**src/rtl/tlul_addr_router.sv**
```systemverilog
// TL-UL 1:N address router: programmable decode table, in-order outstanding tracking
// and a built-in error responder for unmapped addresses.

package tlul_pkg;

  typedef struct packed {
    logic        a_valid;
    logic [2:0]  a_opcode;
    logic [2:0]  a_param;
    logic [1:0]  a_size;
    logic [7:0]  a_source;
    logic [31:0] a_address;
    logic [3:0]  a_mask;
    logic [31:0] a_data;
    logic        d_ready;
  } tl_h2d_t;

  typedef struct packed {
    logic        d_valid;
    logic [2:0]  d_opcode;
    logic [2:0]  d_param;
    logic [1:0]  d_size;
    logic [7:0]  d_source;
    logic        d_sink;
    logic [31:0] d_data;
    logic        d_error;
    logic        a_ready;
  } tl_d2h_t;

  localparam logic [2:0] OpGet            = 3'd4;
  localparam logic [2:0] OpAccessAck      = 3'd0;
  localparam logic [2:0] OpAccessAckData  = 3'd1;

endpackage

module tlul_addr_router
  import tlul_pkg::*;
#(
  parameter int unsigned N              = 11,
  parameter int unsigned AW             = 32,
  parameter int unsigned MaxOutstanding = 4,
  parameter logic [N-1:0][AW-1:0] AddrBase = '0,
  parameter logic [N-1:0][AW-1:0] AddrMask = '0,
  localparam int unsigned OW = $clog2(MaxOutstanding + 1)
) (
  input  logic                clk_i,
  input  logic                rst_ni,
  input  tl_h2d_t             tl_h_i,
  output tl_d2h_t             tl_h_o,
  output tl_h2d_t [N-1:0]     tl_d_o,
  input  tl_d2h_t [N-1:0]     tl_d_i,
  output logic [OW-1:0]       outstanding_o,
  output logic [7:0]          err_cnt_o
);

  localparam int unsigned TW = $clog2(N + 1);
  localparam logic [TW-1:0] ErrTgt = TW'(N);

  logic [TW-1:0] sel;
  logic [TW-1:0] tgt_q;
  logic [OW-1:0] cnt_q;
  logic          err_pend_q;
  logic [2:0]    err_opcode_q;
  logic [1:0]    err_size_q;
  logic [7:0]    err_source_q;
  logic [7:0]    err_cnt_q;

  logic          cnt_nz;
  logic          allow;
  logic          dev_a_ready;
  logic          a_ready;
  logic          rsp_valid;
  logic          req_hs;
  logic          rsp_hs;
  tl_d2h_t       rsp_sel;

  // Address decode: lowest matching index wins, no match routes to the error responder.
  always_comb begin
    sel = ErrTgt;
    for (int i = int'(N) - 1; i >= 0; i--) begin
      if ((tl_h_i.a_address[AW-1:0] & ~AddrMask[i]) == AddrBase[i]) begin
        sel = TW'(i);
      end
    end
  end

  // Response source: the pending target device, or the local error responder.
  always_comb begin
    rsp_sel          = '0;
    rsp_sel.d_valid  = err_pend_q;
    rsp_sel.d_opcode = (err_opcode_q == OpGet) ? OpAccessAckData : OpAccessAck;
    rsp_sel.d_size   = err_size_q;
    rsp_sel.d_source = err_source_q;
    rsp_sel.d_data   = '1;
    rsp_sel.d_error  = 1'b1;
    dev_a_ready      = 1'b0;
    for (int unsigned j = 0; j < N; j++) begin
      if (TW'(j) == tgt_q) begin
        rsp_sel = tl_d_i[j];
      end
      if (TW'(j) == sel) begin
        dev_a_ready = tl_d_i[j].a_ready;
      end
    end
  end

  assign cnt_nz    = (cnt_q != '0);
  assign rsp_valid = rst_ni & cnt_nz & rsp_sel.d_valid;
  assign rsp_hs    = rsp_valid & tl_h_i.d_ready;

  // A response retiring this cycle frees a slot (or the last one) for the new request.
  assign allow = (cnt_q == '0)
               | ((cnt_q == OW'(1)) & rsp_hs)
               | ((sel == tgt_q) & ((cnt_q < OW'(MaxOutstanding)) | rsp_hs));

  assign a_ready = rst_ni & allow & ((sel < ErrTgt) ? dev_a_ready : ~err_pend_q);
  assign req_hs  = tl_h_i.a_valid & a_ready;

  always_comb begin
    tl_h_o          = rsp_sel;
    tl_h_o.d_valid  = rsp_valid;
    tl_h_o.a_ready  = a_ready;
  end

  // Request fan-out: only the decoded device sees a_valid; d_ready only to the pending target.
  always_comb begin
    for (int unsigned j = 0; j < N; j++) begin
      tl_d_o[j]         = tl_h_i;
      tl_d_o[j].a_valid = rst_ni & allow & tl_h_i.a_valid & (sel == TW'(j));
      tl_d_o[j].d_ready = rst_ni & cnt_nz & tl_h_i.d_ready & (tgt_q == TW'(j));
    end
  end

  always_ff @(posedge clk_i) begin
    if (!rst_ni) begin
      tgt_q        <= ErrTgt;
      cnt_q        <= '0;
      err_pend_q   <= 1'b0;
      err_opcode_q <= '0;
      err_size_q   <= '0;
      err_source_q <= '0;
      err_cnt_q    <= '0;
    end else begin
      if (req_hs) begin
        tgt_q <= sel;
      end
      case ({req_hs, rsp_hs})
        2'b10:   cnt_q <= cnt_q + OW'(1);
        2'b01:   cnt_q <= cnt_q - OW'(1);
        default: cnt_q <= cnt_q;
      endcase
      if (req_hs && (sel == ErrTgt)) begin
        err_pend_q   <= 1'b1;
        err_opcode_q <= tl_h_i.a_opcode;
        err_size_q   <= tl_h_i.a_size;
        err_source_q <= tl_h_i.a_source;
        if (err_cnt_q != 8'hFF) begin
          err_cnt_q <= err_cnt_q + 8'd1;
        end
      end else if (rsp_hs && (tgt_q == ErrTgt)) begin
        err_pend_q <= 1'b0;
      end
    end
  end

  assign outstanding_o = cnt_q;
  assign err_cnt_o     = err_cnt_q;

endmodule

```
**config.mk**
```make
export PLATFORM = ihp-sg13g2
export DESIGN_NAME = tlul_addr_router
export DESIGN_NICKNAME = d
export VERILOG_FILES = /design/src/rtl/tlul_addr_router.sv
export SDC_FILE = /design/constraint.sdc
export NUM_CORES = 1
export LEC_CHECK = 0
export BUFFER_PORTS_ARGS = -buffer_cell sg13g2_buf_1
export CORE_AREA = 18 18 556 559
export CTS_BUF_LIST = sg13g2_buf_8
export CTS_CLUSTER_SIZE = 4
export DETAILED_ROUTE_END_ITERATION = 7
export DIE_AREA = 0 0 574 577
export PLACE_DENSITY = 0.3
export SYNTH_ARGS = -nofsm -noshare
export SYNTH_HDL_FRONTEND = slang
export SYNTH_SLANG_ARGS = --single-unit
```
**constraint.sdc**
```tcl
create_clock -name clk_i -period 1.6 [get_ports clk_i]
set_clock_uncertainty 0.2 [all_clocks]
set_input_delay 0.32 -clock clk_i [delete_from_list [all_inputs] [get_ports clk_i]]
set_output_delay 0.32 -clock clk_i [all_outputs]
set_load 0.01 [all_outputs]
```
**ihp-sg13g2_excerpts/config.mk**
```make
# Excerpt of ihp-sg13g2/config.mk
# The design's config.mk overrides what is set with ?=.
export DONT_USE_CELLS += \
sg13g2_lgcp_1 \
sg13g2_sighold \
sg13g2_slgcp_1 \
sg13g2_dfrbp_2
export IO_PLACER_V ?= Metal2
export IO_PLACER_H ?= Metal3
export CORE_MARGIN ?= 17.5
export PLACE_DENSITY ?= 0.65
export MIN_ROUTING_LAYER    ?= Metal2
export MAX_ROUTING_LAYER    ?= Metal5
```
**ihp-sg13g2_excerpts/tech.lef**
```lef
# Excerpt of ihp-sg13g2/lef/sg13g2_tech.lef
LAYER Metal1
  TYPE ROUTING ;
  DIRECTION HORIZONTAL ;
  PITCH 0.42 ;
  WIDTH 0.16 ;
END Metal1
LAYER Metal2
  TYPE ROUTING ;
  DIRECTION VERTICAL ;
  PITCH 0.48 ;
  WIDTH 0.20 ;
END Metal2
LAYER Metal3
  TYPE ROUTING ;
  DIRECTION HORIZONTAL ;
  PITCH 0.42 ;
  WIDTH 0.20 ;
END Metal3
LAYER Metal4
  TYPE ROUTING ;
  DIRECTION VERTICAL ;
  PITCH 0.48 ;
  WIDTH 0.20 ;
END Metal4
LAYER Metal5
  TYPE ROUTING ;
  DIRECTION HORIZONTAL ;
  PITCH 0.42 ;
  WIDTH 0.20 ;
END Metal5
# Excerpt of ihp-sg13g2/lef/sg13g2_stdcell.lef
SITE CoreSite
  CLASS CORE ;
  SIZE 0.48 BY 3.78 ;
END CoreSite
```
**ihp-sg13g2_excerpts/setRC.tcl**
```tcl
# Excerpt of ihp-sg13g2/setRC.tcl
# kohm/um and pF/um, for estimates until the routed wires are extracted.
set_layer_rc -layer Metal2 -resistance 2.53519E-03 -capacitance 1.69121E-04
set_layer_rc -layer Metal3 -resistance 1.54329E-03 -capacitance 1.82832E-04
set_layer_rc -layer Metal4 -resistance 6.31424E-04 -capacitance 1.66454E-04
set_layer_rc -layer Metal5 -resistance 6.84051E-04 -capacitance 8.57431E-05
set_wire_rc -signal -resistance 2.07259E-03 -capacitance 1.73072E-04
set_wire_rc -clock -resistance 2.48603E-03 -capacitance 1.44812E-04
```
**ihp-sg13g2_excerpts/cells.lib**
```liberty
/* Parts of the Liberty data used for synthesis and timing (excerpt, values as in the source). It
   holds, for a selection of cell families, the type with the most total area after synthesis (run
   1). Some cells of the worst setup path after synthesis (run 1) are included. Some of that path's
   arcs have their delay table, with only the index points near the path's slews and loads. Of an
   arc's conditions, only those that set its delay on the path are kept. Further tables are
   examples, with their first few index points only. Everything else is left out. */
/* ihp-sg13g2/lib/sg13g2_stdcell_typ_1p20V_25C.lib */
library (sg13g2_stdcell_typ_1p20V_25C) {
  delay_model : table_lookup;
  capacitive_load_unit (1,pf);
  leakage_power_unit : "1pW";
  time_unit : "1ns";
  voltage_unit : "1V";
  nom_temperature : 25;
  nom_voltage : 1.2;
  operating_conditions (sg13g2_stdcell_typ_1p20V_25C) {
    process : 1;
    temperature : 25;
    voltage : 1.2;
  }
  power_lut_template (POWER_7x7ds1) {
    variable_1 : input_transition_time;
    variable_2 : total_output_net_capacitance;
  }
  lu_table_template (TIMING_DELAY_7x7ds1) {
    variable_1 : input_net_transition;
    variable_2 : total_output_net_capacitance;
  }
  power_lut_template (passive_POWER_7x1ds1) {
    variable_1 : input_transition_time;
  }
  cell (sg13g2_a21oi_1) {
    area : 9.072;
    pin (Y) {
      direction : "output";
      function : "!((A1*A2)+B1)";
      max_capacitance : 0.3;
      timing () {
        related_pin : "B1";
        timing_sense : negative_unate;
        timing_type : combinational;
        when : "(A1 * !A2)";
        cell_fall (TIMING_DELAY_7x7ds1) {
          index_1 ("0.0186, 0.0966");
          index_2 ("0.001, 0.0234");
          values ( \
            "0.0222611, 0.0743531", \
            "0.0440485, 0.120523" \
          );
        }
      }
    }
    pin (A1) {
      direction : "input";
      capacitance : 0.00301392;
    }
    pin (A2) {
      direction : "input";
      capacitance : 0.00304949;
    }
    pin (B1) {
      direction : "input";
      capacitance : 0.00287829;
    }
  }
  cell (sg13g2_buf_1) {
    area : 7.2576;
    cell_leakage_power : 110.317;
    pin (X) {
      direction : "output";
      function : "A";
      max_capacitance : 0.3;
      timing () {
        related_pin : "A";
        timing_sense : positive_unate;
        timing_type : combinational;
        cell_rise (TIMING_DELAY_7x7ds1) {
          index_1 ("0.0186, 0.0966, 0.174");
          index_2 ("0.001, 0.0234, 0.039");
          values ( \
            "0.0497009, 0.115315, 0.158891", \
            "0.0829743, 0.149228, 0.192875", \
            "0.103788, 0.170779, 0.214343" \
          );
        }
      }
      internal_power () {
        related_pin : "A";
        rise_power (POWER_7x7ds1) {
          index_1 ("0.0186, 0.0966");
          index_2 ("0.001, 0.0234");
          values ( \
            "0.00571442, 0.00612442", \
            "0.00544305, 0.00577911" \
          );
        }
      }
    }
    pin (A) {
      direction : "input";
      capacitance : 0.00226339;
    }
  }
  cell (sg13g2_dfrbpq_1) {
    area : 48.9888;
    cell_leakage_power : 510.516;
    pin (Q) {
      direction : "output";
      function : "IQ";
      max_capacitance : 0.3;
    }
    pin (CLK) {
      direction : "input";
      capacitance : 0.00276968;
      internal_power () {
        rise_power (passive_POWER_7x1ds1) {
          index_1 ("0.0186, 0.0966");
          values ( \
            "0.0110468, 0.0106605" \
          );
        }
      }
    }
    pin (D) {
      direction : "input";
      capacitance : 0.00141962;
    }
    pin (RESET_B) {
      direction : "input";
      capacitance : 0.00508666;
    }
    ff (IQ,IQN) {
      clear : "RESET_B'";
      clocked_on : "CLK";
      next_state : "D";
    }
  }
  cell (sg13g2_mux2_1) {
    area : 18.144;
    cell_leakage_power : 246.339;
    pin (X) {
      direction : "output";
      function : "(!S*A0)+(S*A1)";
      max_capacitance : 0.3;
    }
    pin (A0) {
      direction : "input";
      capacitance : 0.00278055;
    }
    pin (A1) {
      direction : "input";
      capacitance : 0.00288461;
    }
    pin (S) {
      direction : "input";
      capacitance : 0.00505031;
    }
  }
  cell (sg13g2_mux2_2) {
    area : 19.9584;
    pin (X) {
      direction : "output";
      function : "(!S*A0)+(S*A1)";
      max_capacitance : 0.6;
      timing () {
        related_pin : "A0";
        timing_sense : positive_unate;
        timing_type : combinational;
        cell_rise (TIMING_DELAY_7x7ds1) {
          index_1 ("0.0186, 0.0966");
          index_2 ("0.001, 0.0468, 0.078");
          values ( \
            "0.0900114, 0.167762, 0.211974", \
            "0.127689, 0.205887, 0.250026" \
          );
        }
      }
    }
    pin (A0) {
      direction : "input";
      capacitance : 0.00277208;
    }
    pin (A1) {
      direction : "input";
      capacitance : 0.00287527;
    }
    pin (S) {
      direction : "input";
      capacitance : 0.00504218;
    }
  }
  cell (sg13g2_nand4_1) {
    area : 10.8864;
    pin (Y) {
      direction : "output";
      function : "!(A*B*C*D)";
      max_capacitance : 0.3;
      timing () {
        related_pin : "C";
        timing_sense : negative_unate;
        timing_type : combinational;
        cell_fall (TIMING_DELAY_7x7ds1) {
          index_1 ("0.0186, 0.0966, 0.174");
          index_2 ("0.001, 0.0234");
          values ( \
            "0.0791897, 0.257114", \
            "0.10484, 0.287102", \
            "0.122763, 0.31317" \
          );
        }
      }
    }
    pin (A) {
      direction : "input";
      capacitance : 0.00287103;
    }
    pin (B) {
      direction : "input";
      capacitance : 0.00301034;
    }
    pin (C) {
      direction : "input";
      capacitance : 0.00302907;
    }
    pin (D) {
      direction : "input";
      capacitance : 0.00299934;
    }
  }
  cell (sg13g2_nor3_1) {
    area : 9.072;
    pin (Y) {
      direction : "output";
      function : "!(A+B+C)";
      max_capacitance : 0.3;
      timing () {
        related_pin : "B";
        timing_sense : negative_unate;
        timing_type : combinational;
        cell_rise (TIMING_DELAY_7x7ds1) {
          index_1 ("0.0186, 0.0966");
          index_2 ("0.001, 0.0234, 0.039");
          values ( \
            "0.0713288, 0.270165, 0.406929", \
            "0.0964829, 0.298894, 0.436026" \
          );
        }
      }
    }
    pin (A) {
      direction : "input";
      capacitance : 0.00301098;
    }
    pin (B) {
      direction : "input";
      capacitance : 0.00302226;
    }
    pin (C) {
      direction : "input";
      capacitance : 0.00289876;
    }
  }
}
```
After elaboration in Yosys (flattened, before gate mapping)
Index checks and enable logic that the tools add are counted.
{"block": "word_totals", "wordCells": 134, "inputBits": 660, "register_bits": 29, "output_inout_bits": 1009}
{"block": "op_classes", "n_eq_ne": 48, "add_sub_neg": 3, "magnitude_cmp": 2, "reduce_logical": 10, "mux": 28, "n_bitwise": 36}
{"operator": "52-bit two-way mux", "n": 11}
{"operator": "1-bit bitwise AND", "n": 32}
{"operator": "3-bit by 4-bit equality test with 1-bit output, first input constant", "n": 8}
{"operator": "4-bit by 3-bit equality test with 1-bit output, second input constant", "n": 8}
{"operator": "4-bit equality test, second input constant", "n": 8}
{"operator": "32-bit zero test", "n": 1}
{"operator": "4-bit equality test, first input constant", "n": 6}
{"operator": "2-bit by 4-bit equality test with 1-bit output, first input constant", "n": 4}
{"operator": "4-bit by 2-bit equality test with 1-bit output, second input constant", "n": 4}
{"operator": "1-bit two-way mux", "n": 15}
{"operator": "8-bit by 1-bit adder with 8-bit output, second input constant", "n": 1}
{"operator": "1-bit by 4-bit equality test with 1-bit output, first input constant", "n": 2}
{"operator": "4-bit by 1-bit equality test with 1-bit output, second input constant", "n": 2}
{"operator": "4-bit zero test", "n": 2}
{"operator": "8-bit != test, second input constant", "n": 1}
{"operator": "3-bit one-hot mux with 2 select lines", "n": 1}
{"operator": "4-bit equality test", "n": 1}
{"operator": "4-bit < comparator, second input constant", "n": 1}
{"operator": "4-bit two-way mux", "n": 1}
{"operator": "2-bit nonzero test", "n": 2}
{"operator": "3-bit by 1-bit adder with 3-bit output, second input constant", "n": 1}
{"operator": "3-bit by 1-bit equality test with 1-bit output, second input constant", "n": 1}
{"operator": "3-bit equality test, second input constant", "n": 1}
{"operator": "3-bit zero test", "n": 1}
{"operator": "other kinds (9)", "n": 12}

Depth between registers and ports, before layout
Gate-level depths: netlist (run 1).
{"block": "depth", "word_depth": 23, "mapped_depth": 9, "mapped_depth_nobuf": 6}

Least setup slack after synthesis (run 1)
No wires, ideal clock.
{"block": "synth_timing", "path_kind": "input to output", "start": "input tl_d_i[51] in the netlist's numbering", "end": "output tl_h_o[0] in the netlist's numbering", "n_path_buf": 2, "t_arrival_ns": 1.145, "required_ns": 1.080, "slack_ns": -0.065, "stages": 7, "cell_sequence": "mux2_2 > nand4_1 > a221oi_1 > buf_2 > a21oi_1 > nor3_1 > buf_1"}
{"block": "synth_between", "elab_chain_len": 18, "word_cells_on_any_way": 20, "classes_between": "mux: 11; bitwise: 9"}
{"element": "start: declaration", "line_no": "51", "rtl": "input tl_d2h_t [N-1:0] tl_d_i,"}
{"element": "52-bit two-way mux (*) (11 in a row)", "line_no": "98", "rtl": "if (TW'(j) == tgt_q) begin"}
{"element": "1-bit bitwise AND (*)", "line_no": "108", "rtl": "assign rsp_valid = rst_ni & cnt_nz & rsp_sel.d_valid;"}
{"element": "1-bit bitwise AND (*)", "line_no": "109", "rtl": "assign rsp_hs = rsp_valid & tl_h_i.d_ready;"}
{"element": "1-bit bitwise AND or 1-bit bitwise OR (tied branches)", "line_no": "113, 114"}
{"element": "1-bit bitwise OR or 1-bit bitwise AND (tied branches)", "line_no": "113, 114"}
{"element": "1-bit bitwise OR (*)", "line_no": "114", "rtl": "| ((sel == tgt_q) & ((cnt_q < OW'(MaxOutstanding)) | rsp_hs));"}
{"element": "1-bit bitwise AND (*) (2 in a row)", "line_no": "116", "rtl": "assign a_ready = rst_ni & allow & ((sel < ErrTgt) ? dev_a_ready : ~err_pend_q);"}
{"element": "end: declaration", "line_no": "49", "rtl": "output tl_d2h_t tl_h_o,"}
Every way passes the cells marked *; elsewhere a longest branch is shown, timed or not.

Use of the excerpt's cells after synthesis (run 1)
{"cell_type": "buf_1", "n": 955, "area_um2": 6931.0}
{"cell_type": "dfrbpq_1", "n": 26, "area_um2": 1273.7}
{"cell_type": "mux2_1", "n": 24, "area_um2": 435.5}
{"cell_type": "nor3_1", "n": 9, "area_um2": 81.6}
{"cell_type": "nand4_1", "n": 5, "area_um2": 54.4}
{"cell_type": "a21oi_1", "n": 5, "area_um2": 45.4}
{"cell_type": "mux2_2", "n": 1, "area_um2": 20.0}
{"cell_type": "other types (26)", "n": 133, "area_um2": 1302.7}
{"cell_type": "total", "n": 1158, "area_um2": 10144.2}

Worst setup path after synthesis (run 1), arc by arc
No wires, ideal clock.
{"block": "synth_launch", "path_kind": "input to output", "input_arrival_ns": 0.3200}
{"cell_type": "mux2_2", "pins": "A0->X", "edge_in_out": "rise->rise", "in_slew_ns": 0.0000, "fanout": 4, "output_load_pF": 0.0116, "cell_delay_ns": 0.0990}
{"cell_type": "nand4_1", "pins": "C->Y", "edge_in_out": "rise->fall", "in_slew_ns": 0.0460, "fanout": 3, "output_load_pF": 0.0089, "cell_delay_ns": 0.1513}
{"cell_type": "a221oi_1", "pins": "A1->Y", "edge_in_out": "fall->rise", "in_slew_ns": 0.1341, "fanout": 1, "output_load_pF": 0.0027, "cell_delay_ns": 0.1598}
{"cell_type": "buf_2", "pins": "A->X", "edge_in_out": "rise->rise", "in_slew_ns": 0.1037, "fanout": 9, "output_load_pF": 0.0281, "cell_delay_ns": 0.1379}
{"cell_type": "a21oi_1", "pins": "B1->Y", "edge_in_out": "rise->fall", "in_slew_ns": 0.0696, "fanout": 4, "output_load_pF": 0.0119, "cell_delay_ns": 0.0697}
{"cell_type": "nor3_1", "pins": "B->Y", "edge_in_out": "fall->rise", "in_slew_ns": 0.0918, "fanout": 1, "output_load_pF": 0.0023, "cell_delay_ns": 0.1066}
{"cell_type": "buf_1", "pins": "A->X", "edge_in_out": "rise->rise", "in_slew_ns": 0.0756, "fanout": 1, "output_load_pF": 0.0100, "cell_delay_ns": 0.1006}
{"block": "synth_path_end", "t_arrival_ns": 1.1450, "required_ns": 1.0800, "slack_ns": -0.0650}

==> impl_results.md, run 1 <==
- WP data arrival: 1480 ps
- Min Clock Period, post-route: 2000 ps
- Pwr Density: 248 nW/um2
- Via/cell ratio: 5.02
- Metal4 wire len: 3040 um
- Final Hold Viols: 0
- Static leakage: 17.4 uW
- Net Sw Frac: 0.368
- Placed Instance Area: 9720 um2
- DRT Wirelength: 71300 um
- CTS tree: done
- Cts bufs inserted: 5
- Clk Latency, worst-skew pair: 160 ps
- Combinational Power Share: 0.471
- Die height: 577 um
- H-tree depth: 2
- Slew @ Worst Pin: 253 ps
- Largest net degree at the start of global routing: 12
- Crit. End Element: output port
- Worst setup margin: -400 ps
- Core region area: 289000 um2
- Library cells used by synthesis: 33
- Via count: 5327
- Die X: 574 um
- Area Overhead vs Synth: 3.51%
- Clock-pin slew on the worst setup and hold paths: 30 ps
- Register share of total power: 0.354
- Top Layer Used: Metal5
- Drt first pass iters: 5
- Mapped Area: 10100 um2
- Initial core utilization: 0.0352
- Final GP Congestion: 0.584
- Dpl hpwl: 67100 um
- Peak supply drop: 2.93 mV
- Routed Antenna Nets: 0
- IO Port Bufs: 660
- Gr usage total: 0.0260
- Metal3 wire len: 38500 um
- Period utilisation layout: 1.25
- CTS max path bufs: 2
- Critical path peak fanout: 2
- FMAX: 500 MHz
- Initial DRC Count: 477
- Min-delay worst type: register to register
- Clock power frac: 0.175
- Share of post-route cells with drive strength above 1: 0.107
- Max-fanout violation count: 0
- RSZ-0062 raised after global routing: yes
- Setup CP Type: input port to output port
- Final core occ: 0.0364
- Hold Crit Depth: 2
- YS warnings: 1
- Finish-stage setup viols: 28
- Tapcells: 0
- Hold buffers post-CTS: 0
- Synth Instances: 1158
- Initial antenna violation count: 10
- Register area share after synthesis: 0.126
- Io pins: 1669
- Design Area, Final: 10500 um2
- Internal power: 1630 uW
- Root Buffer: buf_8
- Clock Sinks: 26
- Startpoint type of the worst setup path: input port
- Final Max Tran Viols: 0
- First-pass GRT wire length: 84300 um
- Number of global-route vias before repair: 5577
- Violated checks: negative setup slack
- Max Cap Violations: 0
- DR WL/cell: 67.2 um
- Worst Reg-to-Reg Cells: 10
- Die ar.: 331000 um2
- Normalized max-slew margin: 0.899
- Residual DRC: 0
- FP Rows: 142
- Status: finished, violations left
- Layout Nets: 1720
- Grt total ovfl: 0
- FF+latch count, synth: 26
- Wl on Metal2: 29700 um
- WP data required: 1080 ps
- Sw Pwr: 957 uW
- Syn Area/Cell: 8.76 um2
==> path summary, 6_finish.rpt <==
kind / start / to / slack [ps]
worst max register to register: tgt_q[1] / err_cnt_o[3] / -140
worst max-delay path: tl_h_i[45] / tl_h_o[0] / -400
worst min register to register: err_cnt_o[4] / err_cnt_o[4] / 150
worst min-delay path: err_cnt_o[4] / err_cnt_o[4] / 150
==> synthesized netlist by cell type, drive strengths merged <==
library cell,count,area share
buf,958,0.69
or2,34,0.030
dfrbpq,26,0.13
mux2,25,0.045
and2,21,0.019
inv,9,0.0048
nor2,9,0.0064
nor3,9,0.0080
nor2b,8,0.0072
nor4,8,0.0086
nand3,6,0.0054
o21ai,6,0.0054
a21oi,5,0.0045
and4,5,0.0072
nand2,5,0.0039
nand4,5,0.0054
a221oi,3,0.0043
nand2b,3,0.0027
xnor2,3,0.0043
a22oi,2,0.0021
a21o,1,0.0013
and3,1,0.0013
nand3b,1,0.0013
or3,1,0.0013
or4,1,0.0014
tiehi,1,0.00072
tielo,1,0.00072
xor2,1,0.0014
==> placed cells by master, fill, tap and decap left out, types with 3 or more instances in the layout <==
cell        n
or2_1      34
mux2_1     24
nor2b_1     5
and2_1     21
dfrbpq_1   25
nor4_2      6
xnor2_1     3
a21oi_1     3
nor2_1      8
and4_1      3
buf_8      34
nand3_1     6
nand2_1     4
tielo      20
tiehi      26
buf_2      37
inv_1      11
nand4_1     5
a221oi_1    3
nor3_2      3
buf_4      15
nor2b_2     3
nand2b_1    3
nor3_1      6
o21ai_1     6
buf_16      7
buf_1     721
==> sequential cells by signal (all words and copies together), names as in the netlist <==
name / count
err_opcode_q: 3
err_size_q: 2
err_pend_q: 1
tgt_q: 1
outstanding_o: 3
err_cnt_o: 8
err_source_q: 8
==> critical path, stage by stage <==
cell and delay, ps:
buf_1 70, nor4_2 200, buf_4 190, and4_2 220, and2_1 120, a21oi_2 70, nor3_2 160, buf_8 120
==> metal layers <==
layer,vias to the layer above,global-route usage
Metal5,-,0
Metal4,16,0.00453
Metal3,285,0.0494
Metal2,2616,0.0502
Metal1,2410,-
==> final cells by class <==
| type | instances | area (um2) |
|---|---|---|
| fillers | 22500 | 278000 |
| repair buffers | 809 | 6790 |
| multi-input cells | 163 | 1910 |
| inverters | 9 | 49.0 |
| clock buffers | 5 | 118 |
| tie cells | 46 | 334 |
| clock inverters | 2 | 10.9 |
| diodes | 2 | 10.9 |
| flip-flops and latches | 26 | 1280 |
==> power by group through the flow <==
stage	Clock [uW]	Sequential [uW]	Combinational [uW]
2_1_floorplan	0	929	935
3_3_place_gp	0	930	1220
3_5_place_dp	0	930	1200
4_1_cts	468	920	1260
5_1_grt	495	922	1380
6_report	456	921	1220
==> kinds of logic (layout without fill, tap and decap cells) <==
logic type	count (synthesis)	after routing	synth area share
DFF	26	26	0.126
muxes	25	25	0.0449
xor gates and xnor gates	4	4	0.00572
other	2	48	0.00143
buffers and inverters	967	825	0.696
and+or+nand+nor	117	117	0.109
AOI/OAI and AO/OA	17	17	0.0175
==> repair_timing <==
action | in CTS | in global routing
setup buffers | 5 | 8
pin swaps | 13 | 6
gates resized for setup | 73 | 31
endpoints found under the setup margin | 192 | 118
hold endpoints to repair | 0 | 0
==> per-stage QoR <==
stage,hold WS (ps),power (uW),setup slack (ps),setup TNS [ps],std cells
final,146,2600,-400,-8000,1062
after global routing,169,2790,-590,-12890,1061
after CTS,151,2650,-483,-10060,1055
after detailed placement,139,2130,-727,-33480,1043
after global placement,142,2150,-718,-33150,1043
after floorplan,95.5,1860,-23.7,-164,1202
Power figures use the tool's default switching activity.
==> run 2: changes to the inputs <==
MAX_ROUTING_LAYER = Metal4   (was default)
SETUP_SLACK_MARGIN = 0.5   (was default)
==> run 2 against run 1 <==
  * The run still ends with negative setup slack unresolved
  * Sequential share of layout area shrank 4.1 points
  * Final cell count rose by 1.6%
  * Register-to-register slack is essentially flat
  * Worst hold slack got worse by 1.7 ps
  * Utilization is 1.9 points higher
  * Power is 25% higher
  * Maximum frequency increased by 0.38%
  * Setup slack improved by 7.6 ps
  * Wire length increased by 8.2%
  * Critical path depth rose by 2
  * Cell area is 51% higher
  * Count of clock-buffer cells in the layout unchanged
  * Largest cell class unchanged
==> impl_results.md, run 2 (same netlist as run 1, synthesis figures left out) <==
- R2R setup slack: -150 ps
- Worst Reg-to-Reg Cells: 11
- Reg2reg end: err_cnt_o[3]
- Gr usage total: 0.0381
- Hold Crit Depth: 2
- DRT Wirelength: 77200 um
- Hold buffers post-CTS: 0
- Endpoint, Worst Hold: err_cnt_o[4]
- Hold slack: 144 ps
- Max-fanout violation count: 0
- Io pins: 1669
- Finish-stage setup viols: 28
- Final-layout fill cell count: 22.1k
- Area Overhead vs Synth: 56.5%
- Startpoint type of the worst setup path: input port
- Most common cell after layout, fill and taps aside: buf_1
- Drt first pass iters: 6
- Via/cell ratio: 5.16
- Final Hold Viols: 0
- Via count: 5569
- Initial antenna violation count: 15
- Pwr Density: 206 nW/um2
- Worst setup margin: -392 ps
- CTS tree: done
- Period utilisation layout: 1.25
- FMAX: 502 MHz
- Number of global-route vias before repair: 5747
- Setup CP Type: input port to output port
- H-tree depth: 2
- Routed Antenna Nets: 0
- Static leakage: 17.2 uW
- WP data arrival: 1470 ps
- Peak supply drop: 1.61 mV
- Clock Sinks: 26
- Share of post-route cells with drive strength above 1: 0.258
- Initial core utilization: 0.0352
- Grt total ovfl: 0
- Residual DRC: 0
- RSZ-0062 raised after global routing: yes
- Cts bufs inserted: 5
- Clk Latency, worst-skew pair: 150 ps
- Initial DRC Count: 463
- First-pass GRT wire length: 89700 um
- Root Buffer: buf_8
- Critical path peak fanout: 2
- Min Clock Period, post-route: 1990 ps
- Core region area: 289000 um2
- Final GP Congestion: 0.747
- Violated checks: negative setup slack
- Layout Nets: 1736
- DR WL/cell: 71.5 um
- Normalized max-slew margin: 0.892
- Die height: 577 um
- Die ar.: 331000 um2
- Tapcells: 0
- CTS max path bufs: 2
- Status: finished, violations left
- Hold Path Origin: err_cnt_o[4]
- WP data required: 1080 ps
- IO Port Bufs: 660
- Commonest cells after routing, fill and taps aside: buf_1 (578), buf_16 (119), buf_8 (96)
- Max Cap Violations: 0
- Min-delay worst type: register to register
- Final Max Tran Viols: 0
- FP Rows: 142
- Clock-pin slew on the worst setup and hold paths: 30 ps
- Largest net degree at the start of global routing: 12
- Crit. End Element: output port
- R2R Path Start: tgt_q[1]
- Die X: 574 um
- Fin Setup TNS: -8960 ps
- Dpl hpwl: 71200 um
- Final core occ: 0.0550
- Slew @ Worst Pin: 271 ps
## run 2: changes by cell type in the layout (fill, tap and decap cells not counted), sizes merged
cell	previous run	this run
antennanp	2	3
buf	814	830
## run 2: timing repair
action | CTS | global route
pin swaps | 21 | 12
endpoints found under the setup margin | 565 | 565
setup buffers | 19 | 7
gates resized for setup | 361 | 223
endpoints found under the hold margin | 0 | 0
## run 2: how the worst max path moves through the flow
stage,depth (start not counted),startpoint,to,slack (ps)
after floorplan,7,tl_d_i[51],tl_h_o[0],-20
after CTS,9,tl_h_i[53],tl_h_o[0],-440
final,10,tl_h_i[47],tl_d_o[85],-390
after global placement,9,tl_h_i[68],err_source_q[7],-700
after global routing,9,tl_h_i[47],tl_h_o[0],-530
after detailed placement,9,tl_h_i[63],err_source_q[7],-680
## run 2: through the flow
step	power (uW)	area, um2	instances	setup WS, ps
after global placement	2160	9840	1043	-696
final	3260	15900	1079	-392
after floorplan	1870	10600	1202	-21.6
after detailed placement	2140	9840	1043	-675
after global routing	3470	15900	1079	-529
after CTS	3050	13700	1069	-444
## run 2: area by class of cell
cell class / instances / area, um2 / share of cell area
Timing Repair Buffer: 825 / 12100 / 0.764
Inverter: 9 / 49.0 / 0.00309
Sequential cell: 26 / 1280 / 0.0806
Multi-Input combinational cell: 163 / 1950 / 0.123
Clock inverter: 2 / 10.9 / 0.000686
Tie cell: 46 / 334 / 0.0210
Antenna cell: 3 / 16.3 / 0.00103
Clock buffer: 5 / 118 / 0.00743
## run 2: worst max-delay path: stages
cell and delay (ps):
buf_1 80, nor4_2 180, buf_2 130, and4_2 200, buf_8 90, and2_2 100, buf_1 70, buf_2 70
and3_1 120, buf_8 90
## run 2: power breakdown
part / switching [uW] / internal, uW
sequential: 10.1 / 910
combinational: 838 / 1060
clock: 196 / 236
total: 1040 / 2200
## run 2: routing by layer
metal / part of all wire / wire length (um) / global-route usage / up-vias
Metal2: 0.43 / 33500 / 0.0558 / 2805
Metal3: 0.53 / 41000 / 0.0516 / 315
Metal1: - / - / - / 2449
Metal5: 0 / 0 / - / -
Metal4: 0.034 / 2650 / 0.00384 / 0
==> run 3: changes to the inputs <==
MAX_ROUTING_LAYER = default   (was Metal4)
RECOVER_POWER = 25   (was default)
==> run 3 against run 2 <==
  * The run still ends with negative setup slack unresolved
  * Flip-flop and latch count did not move
  * Via count fell by 0.97%
  * Worst hold slack barely moved
  * Setup slack improved by 12 ps
  * Utilization barely moved
  * Clock power barely moved
  * Sequential power barely moved
  * Power rose by 0.18%
  * Critical endpoint unchanged
  * Critical path depth did not move
  * Register-to-register slack barely moved
==> impl_results.md, run 3 (same netlist as run 1, synthesis figures left out) <==
- Status: finished, violations left
- Violated checks: negative setup slack
- Clock-pin slew on the worst setup and hold paths: 30 ps
- First-pass GRT wire length: 89400 um
- Startpoint type of the worst setup path: input port
- Largest net degree at the start of global routing: 12
- CTS tree: done
- Worst slack at placement: -675 ps
- Register share of total power: 0.281
- Io pins: 1669
- WP data required: 1080 ps
- Peak supply drop: 1.61 mV
- Commonest cells after routing, fill and taps aside: buf_1 (579), buf_16 (119), buf_8 (95)
- Combinational Power Share: 0.581
- CTS max path bufs: 2
- Finish-stage setup viols: 28
- Final GP Congestion: 0.592
- Sw Pwr: 1050 uW
- Number of global-route vias before repair: 5656
- Final-layout fill cell count: 22.1k
- FP Rows: 142
- Die height: 577 um
- Crit. End Element: output port
- Most common cell after layout, fill and taps aside: buf_1
- Clk Latency, worst-skew pair: 150 ps
- Clock Sinks: 26
- Cts bufs inserted: 5
- WP data arrival: 1460 ps
- Tapcells: 0
- Initial antenna violation count: 13
- Die X: 574 um
- Static leakage: 17.2 uW
- Routed Antenna Nets: 0
- H-tree depth: 2
- Hold slack: 144 ps
- Max-fanout violation count: 0
- Max Cap Violations: 0
- DR WL/cell: 71.6 um
- Period utilisation layout: 1.24
- Residual DRC: 0
- Root Buffer: buf_8
- Clock power frac: 0.138
- Final Max Tran Viols: 0
- Slew @ Worst Pin: 308 ps
- Final core occ: 0.0549
- Core region area: 289000 um2
- Drt first pass iters: 5
- Pwr Density: 206 nW/um2
- Worst setup margin: -381 ps
- Via count: 5515
- Setup CP Type: input port to output port
- Layout Nets: 1736
- Internal power: 2200 uW
- FMAX: 505 MHz
- Grt total ovfl: 0
- Net Sw Frac: 0.322
- Area Overhead vs Synth: 56.3%
- Normalized max-slew margin: 0.877
- Initial DRC Count: 450
- Critical path peak fanout: 2
- Share of post-route cells with drive strength above 1: 0.257
- Dpl hpwl: 71200 um
- Via/cell ratio: 5.12
- Initial core utilization: 0.0352
- Min Clock Period, post-route: 1980 ps
- DRT Wirelength: 77200 um
- RSZ-0062 raised after global routing: yes
- Die ar.: 331000 um2
- Final Hold Viols: 0
- Gr usage total: 0.0277
- IO Port Bufs: 660
- Min-delay worst type: register to register
## run 3: cell count changes in the layout (fill, tap and decap cells not counted)
cell       delta
buf_1         +1
antennanp     -1
buf_8         -1
## run 3: what timing repair did
item / 4_1_cts / 5_1_grt
setup buffers: 19 / 7
endpoints found under the setup margin: 565 / 565
hold buffers: 0 / 0
pin swaps: 21 / 13
gates resized for setup: 361 / 221
## run 3: area by class of cell
cell class              count  area, um2  area share
repair buffers            825      12100       0.764
multi-input cells         163       1950       0.123
flip-flops and latches     26       1280      0.0807
tie cells                  46        334      0.0211
clock buffers               5        118     0.00744
inverters                   9       49.0     0.00309
clock inverters             2       10.9    0.000687
diodes                      2       10.9    0.000687
## run 3: power by group through the flow
stage | registers (uW) | clock network (uW) | logic, uW
4_1_cts | 919 | 457 | 1680
3_3_place_gp | 928 | 0 | 1230
6_report | 920 | 450 | 1900
5_1_grt | 921 | 484 | 2060
2_1_floorplan | 929 | 0 | 945
3_5_place_dp | 927 | 0 | 1210
## run 3: critical path, cell delays in order
cell and delay [ps]:
buf_1 80, nor4_2 180, buf_2 130, and4_2 200, buf_8 90, and2_2 100
buf_1 70, buf_2 70, and3_1 120, buf_8 90
## run 3: metal layers
metal   wire length, um  vias to the layer above  part of all wire  global-route usage
Metal4             2740                       34             0.035             0.00323
Metal1                -                     2449                 -                   -
Metal2            33400                     2739              0.43              0.0565
Metal5              101                        -            0.0013                   0
Metal3            41000                      293              0.53              0.0517
## run 3: per-stage QoR
step	cells	total power [uW]	TNS (ps)	cell area, um2
finish	1078	3270	-8740	15900
global route	1077	3460	-12570	15800
CTS	1069	3050	-9790	13700
detailed placement	1043	2140	-35500	9840
global placement	1043	2160	-35690	9840
floorplan	1202	1870	-139	10600
## run 3: worst paths after layout
path | from | endpoint | slack, ps | depth (start not counted)
max | tl_h_i[47] | tl_d_o[85] | -380 | 10
min | err_cnt_o[4] | err_cnt_o[4] | 140 | 2
max reg2reg | tgt_q[1] | err_cnt_o[7] | -150 | 11
min reg2reg | err_cnt_o[4] | err_cnt_o[4] | 140 | 2
